### src/rtl/i2c_init_master.sv
// Bit-level I2C write master that walks an external init ROM.
// Indices go out to the ROM, the addressed bit comes back on msg_bit, and the
// sequence START / 9 bits per byte / STOP / GAP is run once per start request.
// Every phase is four SCL quarters long; a quarter is CLK_DIV clock cycles.
module i2c_init_master #(
  parameter int BI_BW   = 3,
  parameter int MI_BW   = 2,
  parameter int TI_BW   = 5,
  parameter int CLK_DIV = 125
) (
  input  logic             clock,
  input  logic             reset,
  input  logic             start,
  output logic [BI_BW-1:0] index_bit,
  output logic [MI_BW-1:0] index_msg,
  output logic [TI_BW-1:0] index_trans,
  input  logic [BI_BW-1:0] LIMIT_BIT,
  input  logic [MI_BW-1:0] LIMIT_MSG,
  input  logic [TI_BW-1:0] LIMIT_TRANS,
  input  logic             msg_bit,
  output logic             scl,
  output logic             sda_oe,
  input  logic             sda_in,
  output logic             busy,
  output logic             done,
  output logic             nack_error
);

  localparam int CW = (CLK_DIV > 2) ? $clog2(CLK_DIV) : 1;
  localparam logic [CW-1:0] CNT_MAX = CW'(CLK_DIV - 1);

  typedef enum logic [2:0] {
    S_IDLE, S_START, S_BIT, S_ACK, S_STOP, S_GAP, S_DONE
  } state_t;

  state_t           state_q, state_d;
  logic [1:0]       qtr_q, qtr_d;
  logic [CW-1:0]    cnt_q, cnt_d;
  logic [BI_BW-1:0] ib_q, ib_d;
  logic [MI_BW-1:0] im_q, im_d;
  logic [TI_BW-1:0] it_q, it_d;
  logic             busy_q, busy_d;
  logic             done_q, done_d;
  logic             nack_q, nack_d;
  logic             abort_q, abort_d;
  logic             bit_q, bit_d;
  logic             ack_q, ack_d;
  logic             tick, last;

  assign tick = (cnt_q == CNT_MAX);
  assign last = tick && (qtr_q == 2'd3);

  // State register; reset drops straight back to an idle, released bus.
  always_ff @(posedge clock or negedge reset) begin
    if (!reset) begin
      state_q <= S_IDLE;
      qtr_q   <= '0;
      cnt_q   <= '0;
      ib_q    <= '0;
      im_q    <= '0;
      it_q    <= '0;
      busy_q  <= 1'b0;
      done_q  <= 1'b0;
      nack_q  <= 1'b0;
      abort_q <= 1'b0;
      bit_q   <= 1'b0;
      ack_q   <= 1'b0;
    end else begin
      state_q <= state_d;
      qtr_q   <= qtr_d;
      cnt_q   <= cnt_d;
      ib_q    <= ib_d;
      im_q    <= im_d;
      it_q    <= it_d;
      busy_q  <= busy_d;
      done_q  <= done_d;
      nack_q  <= nack_d;
      abort_q <= abort_d;
      bit_q   <= bit_d;
      ack_q   <= ack_d;
    end
  end

  // Quarter timing, index walking and phase sequencing.
  always_comb begin
    state_d = state_q;
    qtr_d   = qtr_q;
    cnt_d   = cnt_q;
    ib_d    = ib_q;
    im_d    = im_q;
    it_d    = it_q;
    busy_d  = busy_q;
    done_d  = done_q;
    nack_d  = nack_q;
    abort_d = abort_q;
    bit_d   = bit_q;
    ack_d   = ack_q;

    if (state_q == S_IDLE || state_q == S_DONE) begin
      cnt_d = '0;
      qtr_d = '0;
    end else begin
      cnt_d = tick ? '0 : cnt_q + CW'(1);
      if (tick) qtr_d = qtr_q + 2'd1;
    end

    case (state_q)
      S_IDLE, S_DONE: begin
        if (start) begin
          state_d = S_START;
          busy_d  = 1'b1;
          done_d  = 1'b0;
          nack_d  = 1'b0;
          abort_d = 1'b0;
          ib_d    = '0;
          im_d    = '0;
          it_d    = '0;
        end
      end
      S_START: if (last) state_d = S_BIT;
      S_BIT: begin
        // Grab the ROM bit on the first cycle of q0: the indices moved on the
        // previous tick, so the ROM has had a full cycle to settle.
        if (qtr_q == 2'd0 && cnt_q == '0) bit_d = msg_bit;
        if (last) begin
          if (ib_q == LIMIT_BIT) begin
            ib_d    = '0;
            state_d = S_ACK;
          end else begin
            ib_d = ib_q + BI_BW'(1);
          end
        end
      end
      S_ACK: begin
        if (tick && qtr_q == 2'd2) ack_d = sda_in;
        if (last) begin
          if (ack_q) begin
            nack_d  = 1'b1;
            abort_d = 1'b1;
            state_d = S_STOP;
          end else if (im_q == LIMIT_MSG) begin
            state_d = S_STOP;
          end else begin
            im_d    = im_q + MI_BW'(1);
            state_d = S_BIT;
          end
        end
      end
      S_STOP: if (last) state_d = S_GAP;
      S_GAP: begin
        if (last) begin
          if (abort_q || it_q == LIMIT_TRANS) begin
            state_d = S_DONE;
            busy_d  = 1'b0;
            done_d  = 1'b1;
          end else begin
            it_d    = it_q + TI_BW'(1);
            im_d    = '0;
            state_d = S_START;
          end
        end
      end
      default: state_d = S_IDLE;
    endcase
  end

  // Bus levels decoded from phase and quarter; SDA only moves with SCL low
  // except the START fall (q2) and the STOP rise (q2).
  always_comb begin
    scl    = 1'b1;
    sda_oe = 1'b0;
    case (state_q)
      S_START: begin
        scl    = (qtr_q != 2'd3);
        sda_oe = qtr_q[1];
      end
      S_BIT: begin
        scl    = qtr_q[1];
        sda_oe = ~bit_q;
      end
      S_ACK: scl = qtr_q[1];
      S_STOP: begin
        scl    = (qtr_q != 2'd0);
        sda_oe = ~qtr_q[1];
      end
      default: ;
    endcase
  end

  assign index_bit   = ib_q;
  assign index_msg   = im_q;
  assign index_trans = it_q;
  assign busy        = busy_q;
  assign done        = done_q;
  assign nack_error  = nack_q;

endmodule
### config.mk
export PLATFORM = ihp-sg13g2
export DESIGN_NAME = i2c_init_master
export DESIGN_NICKNAME = d
export VERILOG_FILES = /design/src/rtl/i2c_init_master.sv
export SDC_FILE = /design/constraint.sdc
export NUM_CORES = 1
export LEC_CHECK = 0
export ABC_AREA = 1
export BUFFER_PORTS_ARGS = -buffer_cell sg13g2_buf_2
export CAP_MARGIN = 30
export CORE_AREA = 20 20 93 96
export CTS_CLUSTER_DIAMETER = 30
export CTS_CLUSTER_SIZE = 4
export DETAILED_ROUTE_END_ITERATION = 6
export DIE_AREA = 0 0 113 116
export PLACE_DENSITY = 0.87
export SLEW_MARGIN = 20
export SYNTH_ARGS = -nofsm -noshare
export SYNTH_HDL_FRONTEND = slang
export SYNTH_SLANG_ARGS = --single-unit
### constraint.sdc
create_clock -name clock -period 1.5 [get_ports clock]
set_input_delay 0 -clock clock [delete_from_list [all_inputs] [get_ports clock]]
set_output_delay 0 -clock clock [all_outputs]
set_load 0.02 [all_outputs]
==> impl_metrics.env, run 1 <==
export IMPL_cts_root_buf="buf_4"
export IMPL_slew_violations=0
export IMPL_worst_hold_path_type="input pin to asynchronous set/reset pin"
export IMPL_crit_required_ps=1570
export IMPL_worst_pin_slew_ps=317.1
export IMPL_netlist_area_mm2=0.002898
export IMPL_yosysSeqAreaShare_pct=45.65
export IMPL_finalSetupViolCount=0
export IMPL_synth_area_per_cell_um2=13.60
export IMPL_num_rows=19
export IMPL_yosys_top_cells_area="dfrbpq_1, nand2_1, nor2_1, inv_1, nand3_1"
export IMPL_cts_clk_slew_worst_paths_ps=50
export IMPL_synth_seq_cells=27
export IMPL_slew_headroom_pct=87.35
export IMPL_fp_dieH_um=116
export IMPL_dp_hpwl_mm=4.016
export IMPL_diodes=0
export IMPL_worstSetupPathType="register to register"
export IMPL_die_x_um=113
export IMPL_fmax_mhz=746.1
export IMPL_grt_pass1_vias=1384
export IMPL_yosysWarningCount=1
export IMPL_synth_most_common_cell="nand2_1"
export IMPL_finalSetupTns_ps=0
export IMPL_cts_resized=0
export IMPL_yosys_area_top_type="dfrbpq_1"
export IMPL_ioPinCount=30
export IMPL_yosys_top_cells_count="nand2_1, dfrbpq_1, inv_1"
export IMPL_n_tap_cell=0
export IMPL_leakagePower_nw=132.2
export IMPL_fin_skew_ps=1.472
export IMPL_final_period_utilization_pct=89.36
export IMPL_overflow=0
export IMPL_gp_congestion=0.4864
export IMPL_io_buffers=29
export IMPL_grt_antenna_before_repair=0
export IMPL_htree_levels=2
export IMPL_drv_fanout=0
export IMPL_avgRoutedWirePerCell_um=19.25
export IMPL_grtUsageTotal_pct=5.445
export IMPL_drc=0
export IMPL_path_max_fanout=8
export IMPL_core_area_mm2=0.005206
export IMPL_max_cap_viol_count=0
export IMPL_max_vdd_ir_drop_uv=5383
export IMPL_syn_instance_count=213
export IMPL_clockBufferDepth=2
export IMPL_hold_violations=0
export IMPL_syn_to_final_growth_pct=14.40
export IMPL_cts_tree="done"
export IMPL_outcome="finished, final reports clean"
export IMPL_drive_above_1_share_pct=17.19
export IMPL_ant_nets=0
export IMPL_clock_sinks=27
export IMPL_start_util_pct=55.66
export IMPL_grt_pass1_wl_mm=8.013
export IMPL_dr_first_iter_drc_count=74
export IMPL_synth_cell_type_count=22
export IMPL_clk_insertion_delay_late_ps=200
export IMPL_start_kind="register"
export IMPL_synth_nets=228
export IMPL_synth_top_flop_cell="dfrbpq_1"
export IMPL_final_net_count=272
export IMPL_rsz0062_at_grt="false"
export IMPL_vias=1407
export IMPL_powerDensity_mw_per_mm2=392.5
export IMPL_synth_top_area_share_pct=45.65
export IMPL_cts_setup_buffers=0
export IMPL_crit_arrival_ps=1410
export IMPL_period_needed_ps=1340
export IMPL_grt_start_max_net_pins=9
export IMPL_numCtsBuffers=5
export IMPL_viasPerCell=5.496
export IMPL_wirelength_mm=4.928
export IMPL_first_pass_iters=4
export IMPL_dieArea_mm2=0.01311
export IMPL_finalPower_mw=1.301
export IMPL_endpoint_kind="register"
==> area by class of cell <==
type | instances | area [um^2]
Sequential cell | 27 | 1323
Fill cell | 292 | 1891
Multi-Input combinational cell | 157 | 1408
Timing Repair Buffer | 38 | 348.4
Inverter | 28 | 157.9
Clock inverter | 1 | 5.443
Clock buffer | 5 | 72.58
==> stage by stage <==
step | cells | cell area [um^2] | hold slack, ps | utilization [%] | setup slack, ps
floorplan | 213 | 2898 | 97.01 | - | 425.2
global placement | 248 | 3204 | 175.7 | 61.55 | 252.9
detailed placement | 248 | 3204 | 178.5 | 61.55 | 189.7
CTS | 256 | 3315 | 39.59 | 63.68 | 169.6
global route | 256 | 3315 | 38.60 | 63.68 | 12.89
finish | 256 | 3315 | 43.61 | 63.68 | 159.6
==> worst paths after layout <==
check | startpoint | endpoint | slack [ps] | cells past startpoint
setup / recovery | state_q[0] | index_trans[0] | 160 | 7
hold / removal | reset | state_q[1] | 40 | 1
setup reg to reg | state_q[0] | index_trans[0] | 160 | 7
hold reg to reg | cnt_q[0] | cnt_q[0] | 280 | 1
max in group asynchronous | reset | cnt_q[1] | 1040 | 3
min in group clock | start | busy | 90 | 3
==> registers in the layout (all words and copies together) (netlist names), 2 cells and up <==
register,flops
cnt_q,7
index_bit,3
index_msg,2
index_trans,5
qtr_q,2
state_q,3
==> cells in the final DEF, fill, tap and decap left out <==
master         instances
buf_2                 30
nand2_1               50
o21ai_1               16
and2_1                 1
nor2b_1                4
dfrbpq_1              27
nand2_2                4
inv_1                 28
nor2_1                21
a21oi_1                7
mux2_1                 1
inv_4                  1
nand3_1               16
dlygate4sd3_1          2
buf_4                  5
buf_1                  6
nor4_1                 1
xnor2_1                7
nand4_1                3
nor3_1                 8
a21o_1                 2
nand2b_1               5
nand3b_1               1
xor2_1                 6
nor2_2                 4
==> cells by family (layout without fill, tap and decap cells) <==
logic type / count (synthesis) / in the layout / share of synthesized area (%)
compound gates: 25 / 25 / 8.078
buf+inv: 29 / 72 / 5.761
simple gates: 118 / 118 / 33.38
mux: 1 / 1 / 0.6262
flops: 27 / 27 / 45.65
xor+xnor: 13 / 13 / 6.512
==> routing by layer <==
| metal | track usage [%] | wire, um |
|---|---|---|
| Metal2 | 14.26 | 2730 |
| Metal3 | 8.166 | 2094 |
| Metal4 | 0 | 103 |
| Metal5 | 0 | 0 |
==> timing repair <==
item	CTS	global route
hold buffers	2	0
hold endpoints to repair	2	0
endpoints found under the setup margin	0	0
==> critical path, cell delays in order, from the launching register on <==
cell and delay (ps):
dfrbpq_1 230, inv_1 130, nor3_1 300, nor2_1 100, a21oi_1 120, nand2_2 80, buf_1 140, o21ai_1 110
==> power breakdown <==
| part | switching [mW] | internal, mW | total [mW] |
|---|---|---|---|
| Clock | 0.144 | 0.125 | 0.269 |
| Sequential | 0.00797 | 0.956 | 0.964 |
| Combinational | 0.0331 | 0.0347 | 0.0679 |
Note: power is estimated with default switching activity, not from simulation.
==> inputs of run 2 (changes only) <==
- BUFFER_PORTS_ARGS: -buffer_cell sg13g2_buf_2 -> -buffer_cell sg13g2_buf_4
- CORE_AREA: 20 20 93 96 -> 20 20 112 115
- DIE_AREA: 0 0 113 116 -> 0 0 132 135
- PLACE_DENSITY: 0.87 -> 0.61
==> impl_metrics.env, run 2 (synthesis results as in run 1) <==
export IMPL_metal4_length_um=85
export IMPL_wirelength_mm=5.368
export IMPL_endpoint_kind="register"
export IMPL_first_pass_iters=4
export IMPL_core_area_mm2=0.008317
export IMPL_cts_tree="done"
export IMPL_syn_to_final_growth_pct=21.35
export IMPL_period_needed_ps=1293
export IMPL_start_util_pct=34.84
export IMPL_mostFrequentLayoutCells="nand2_1, buf_4, inv_1"
export IMPL_cp_cell_sequence="nor2_1, nor2_2, nand2_2, nor2b_1, nor2_1, a21oi_1, nand2_2, buf_1, o21ai_1"
export IMPL_max_cap_viol_count=0
export IMPL_routed_wl_metal3_mm=2.689
export IMPL_cts_root_buf="buf_4"
export IMPL_dieArea_mm2=0.01782
export IMPL_num_rows=24
export IMPL_hold_violations=0
export IMPL_metal2_length_mm=2.594
export IMPL_slew_violations=0
export IMPL_design_area_mm2=0.003516
export IMPL_overflow=0
export IMPL_drv_fanout=0
export IMPL_max_vdd_ir_drop_uv=2315
export IMPL_io_buffers=29
export IMPL_grt_start_max_net_pins=9
export IMPL_worst_pin_slew_ps=279.8
export IMPL_diodes=0
export IMPL_drc=0
export IMPL_layout_commonest_cell="nand2_1"
export IMPL_final_net_count=276
export IMPL_htree_levels=2
export IMPL_final_util_pct=42.28
export IMPL_powerDensity_mw_per_mm2=377.0
export IMPL_crit_arrival_ps=1360
export IMPL_worstSetupPathType="register to register"
export IMPL_dpl_instance_area_mm2=0.003382
export IMPL_ioPinCount=30
export IMPL_grt_pass1_wl_mm=8.510
export IMPL_fill_cells=540
export IMPL_largest_register_ffs=7
export IMPL_dr_first_iter_drc_count=42
export IMPL_clock_sinks=27
export IMPL_finalSetupTns_ps=0
export IMPL_die_x_um=132
export IMPL_finalSetupViolCount=0
export IMPL_cp_buffers_inverters=1
export IMPL_slowest_stage="dfrbpq_1"
export IMPL_n_tap_cell=0
export IMPL_worst_hold_path_type="input pin to register"
export IMPL_rsz0062_at_grt="false"
export IMPL_avgRoutedWirePerCell_um=20.65
export IMPL_viasPerCell=5.612
export IMPL_final_period_utilization_pct=86.17
export IMPL_fmax_mhz=773.7
export IMPL_start_kind="register"
export IMPL_vias=1459
export IMPL_clk_insertion_delay_late_ps=200
export IMPL_dp_cells=251
export IMPL_stdcell_count=260
export IMPL_slowest_delay_ps=240
export IMPL_drive_above_1_share_pct=16.92
export IMPL_grtUsageTotal_pct=4.285
export IMPL_numCtsBuffers=5
export IMPL_regMostFlops="cnt_q"
export IMPL_fin_skew_ps=4.026
export IMPL_slew_headroom_pct=88.84
export IMPL_crit_required_ps=1570
export IMPL_gp_congestion=0.5210
export IMPL_leakagePower_nw=314.4
export IMPL_grt_antenna_before_repair=0
export IMPL_path_max_fanout=7
export IMPL_grt_pass1_vias=1510
export IMPL_cts_clk_slew_worst_paths_ps=50
export IMPL_critPathTopFamily="simple AND/OR/NAND/NOR gates"
export IMPL_ant_nets=0
export IMPL_fp_dieH_um=135
export IMPL_outcome="finished, final reports clean"
export IMPL_hold_slack_ps=67.23
export IMPL_dp_hpwl_mm=4.311
export IMPL_clockBufferDepth=2
==> run 2: worst paths after layout <==
kind                                 start             end  slack (ps)  cells past startpoint
worst max register to register  state_q[1]  index_trans[0]         210                      9
worst min register to register    cnt_q[0]        cnt_q[0]         270                      1
min in group asynchronous            reset    index_msg[0]         380                      2
worst max-delay path            state_q[1]  index_trans[0]         210                      9
max in group asynchronous            reset        cnt_q[1]         830                      3
worst min-delay path                 start            busy          70                      3
==> run 2: cell type report <==
cell class	count	area, um^2	area share, %
repair buffers	42	542.5	15.43
clock inverters	1	5.443	0.1548
inverters	28	157.9	4.489
multi-input cells	157	1415	40.25
flip-flops and latches	27	1323	37.62
clock buffers	5	72.58	2.064
==> run 2: per-layer routing <==
metal | global-route usage [%] | share of wire [%]
Metal2 | 9.850 | 48
Metal3 | 7.572 | 50
Metal4 | 0 | 1.6
Metal5 | 0 | 0
==> run 2: where the power goes <==
part	switching (mW)	internal (mW)	total (mW)
registers	0.00791	0.955	0.963
clock network	0.154	0.125	0.280
logic	0.0347	0.0480	0.0827
total	0.197	1.13	1.33
==> run 2: per-stage QoR <==
stage	worst slack, ps	power (mW)
4_1_cts	89.89	1.338
3_5_place_dp	118.9	1.054
2_1_floorplan	425.2	1.004
5_1_grt	54.07	1.364
3_3_place_gp	113.8	1.054
6_report	207.4	1.325
==> run 2: worst min-delay path: cells and delay by family <==
kind                   cells  cell delay, ps
AO/OA/AOI/OAI              1              80
buffers and inverters      1              60
AND/OR/NAND/NOR            1              90
==> run 2: what timing repair did <==
item,CTS,global route
hold buffers,2,1
hold endpoints to repair,2,2
gates resized for setup,0,1
setup endpoints to repair,0,2
setup buffers,0,0
==> inputs of run 3 (changes only) <==
==> constraint.sdc (replaced) <==
create_clock -name clock -period 1.5 [get_ports clock]
set_input_delay 0.15 -clock clock [delete_from_list [all_inputs] [get_ports clock]]
set_output_delay 0.15 -clock clock [all_outputs]
set_load 0.02 [all_outputs]
==> impl_metrics.env, run 3 (synthesis results as in run 1) <==
export IMPL_cts_setup_buffers=0
export IMPL_wirelength_mm=5.322
export IMPL_cts_clk_slew_worst_paths_ps=50
export IMPL_vias=1408
export IMPL_regMostFlops="cnt_q"
export IMPL_hold_depth=3
export IMPL_diodes=0
export IMPL_die_x_um=132
export IMPL_endpoint_kind="register"
export IMPL_numCtsBuffers=5
export IMPL_clockBufferDepth=2
export IMPL_path_max_fanout=7
export IMPL_slew_violations=0
export IMPL_leakagePower_nw=316.3
export IMPL_cp_cell_sequence="nor2_1, nor2_2, nand2_2, nor2b_1, nor2_1, a21oi_1, nand2_2, buf_1, o21ai_1"
export IMPL_slew_headroom_pct=88.13
export IMPL_worstSetupPathType="register to register"
export IMPL_grtUsageTotal_pct=4.319
export IMPL_start_kind="register"
export IMPL_fill_cells=541
export IMPL_syn_to_final_growth_pct=19.41
export IMPL_worst_hold_path_type="input pin to register"
export IMPL_core_area_mm2=0.008317
export IMPL_mostFrequentLayoutCells="nand2_1, buf_4, inv_1"
export IMPL_outcome="finished, final reports clean"
export IMPL_worst_pin_slew_ps=297.6
export IMPL_max_cap_viol_count=0
export IMPL_cts_tree="done"
export IMPL_finalSetupTns_ps=0
export IMPL_period_needed_ps=1321
export IMPL_cp_startpoint="state_q[1]"
export IMPL_n_tap_cell=0
export IMPL_hold_violations=0
export IMPL_cp_depth=9
export IMPL_clock_sinks=27
export IMPL_dieArea_mm2=0.01782
export IMPL_dp_hpwl_mm=4.367
export IMPL_crit_required_ps=1570
export IMPL_fp_dieH_um=135
export IMPL_final_period_utilization_pct=88.06
export IMPL_dr_first_iter_drc_count=28
export IMPL_slowest_stage="dfrbpq_1"
export IMPL_drv_fanout=0
export IMPL_max_vdd_ir_drop_uv=2761
export IMPL_largest_register_ffs=7
export IMPL_crit_arrival_ps=1390
export IMPL_io_buffers=29
export IMPL_metal2_length_mm=2.667
export IMPL_fin_skew_ps=4.698
export IMPL_fmax_mhz=757.0
export IMPL_grt_start_max_net_pins=9
export IMPL_num_rows=24
export IMPL_cp_buffers_inverters=1
export IMPL_clk_insertion_delay_late_ps=200
export IMPL_rsz0062_at_grt="false"
export IMPL_grt_antenna_before_repair=0
export IMPL_first_pass_iters=4
export IMPL_drive_above_1_share_pct=17.19
export IMPL_hold_end="ack_q"
export IMPL_powerDensity_mw_per_mm2=379.9
export IMPL_viasPerCell=5.500
export IMPL_reg2reg_to="index_trans[0]"
export IMPL_final_net_count=272
export IMPL_r2r_cells=9
export IMPL_critPathTopFamily="simple AND/OR/NAND/NOR gates"
export IMPL_layout_commonest_cell="nand2_1"
export IMPL_grt_pass1_vias=1450
export IMPL_cts_root_buf="buf_4"
export IMPL_slowest_delay_ps=240
export IMPL_gp_congestion=0.5196
export IMPL_ant_nets=0
export IMPL_grt_pass1_wl_mm=8.553
export IMPL_top_layer="Metal4"
export IMPL_htree_levels=2
export IMPL_hold_slack_ps=135.1
export IMPL_ioPinCount=30
export IMPL_min_from="sda_in"
export IMPL_finalSetupViolCount=0
export IMPL_rrSetupSlack_ps=180
export IMPL_start_util_pct=34.84
export IMPL_routed_wl_metal3_mm=2.609
export IMPL_overflow=0
export IMPL_avgRoutedWirePerCell_um=20.79
export IMPL_r2r_start="state_q[1]"
export IMPL_drc=0
export IMPL_metal4_length_um=45
==> run 3: cell types whose count changed in the layout (fill, tap and decap cells not counted), sizes merged <==
cell and change:
buf -1, dlygate4sd3 -3
==> run 3: worst max path at each step <==
stage                endpoint
6_report       index_trans[0]
2_1_floorplan  index_trans[0]
5_1_grt        index_trans[1]
3_3_place_gp   index_trans[1]
4_1_cts        index_trans[0]
3_5_place_dp   index_trans[0]
==> run 3: worst reg2reg max path, stage delays in order, from the launching register on <==
cell,delay (ps)
dfrbpq_1,240
nor2_1,110
nor2_2,80
nand2_2,90
nor2b_1,150
nor2_1,60
a21oi_1,110
nand2_2,140
buf_1,130
o21ai_1,90
==> run 3: what timing repair did <==
action,in CTS,in global routing
hold buffers,0,0
endpoints found under the setup margin,0,2
resized for setup,0,1
==> run 3: power breakdown <==
part           switching (mW)  internal [mW]
registers             0.00821          0.955
clock network           0.149          0.125
logic                  0.0332         0.0434
==> run 3: area by class of cell <==
type / instances / area, um^2 / area share, %
multi-input cells: 157 / 1415 / 40.90
flip-flops and latches: 27 / 1323 / 38.23
repair buffers: 38 / 486.3 / 14.05
inverters: 28 / 157.9 / 4.562
clock buffers: 5 / 72.58 / 2.098
clock inverters: 1 / 5.443 / 0.1573
==> run 3: per-layer routing <==
layer   GRT usage (%)  vias to the layer above
Metal2          10.20                      609
Metal1              -                      791
Metal5              0                        -
Metal4              0                        0
Metal3          7.434                        8
==> run 3: through the flow <==
stage	total power [mW]	std cells	instance area [um^2]	utilization (%)	setup WS, ps
after floorplan	1.004	213	2898	-	425.2
after global placement	1.053	250	3375	40.58	124.6
after detailed placement	1.053	250	3375	40.58	135.3
after CTS	1.328	256	3453	41.51	110.1
after global routing	1.357	256	3460	41.60	35.00
final	1.315	256	3460	41.60	179.1
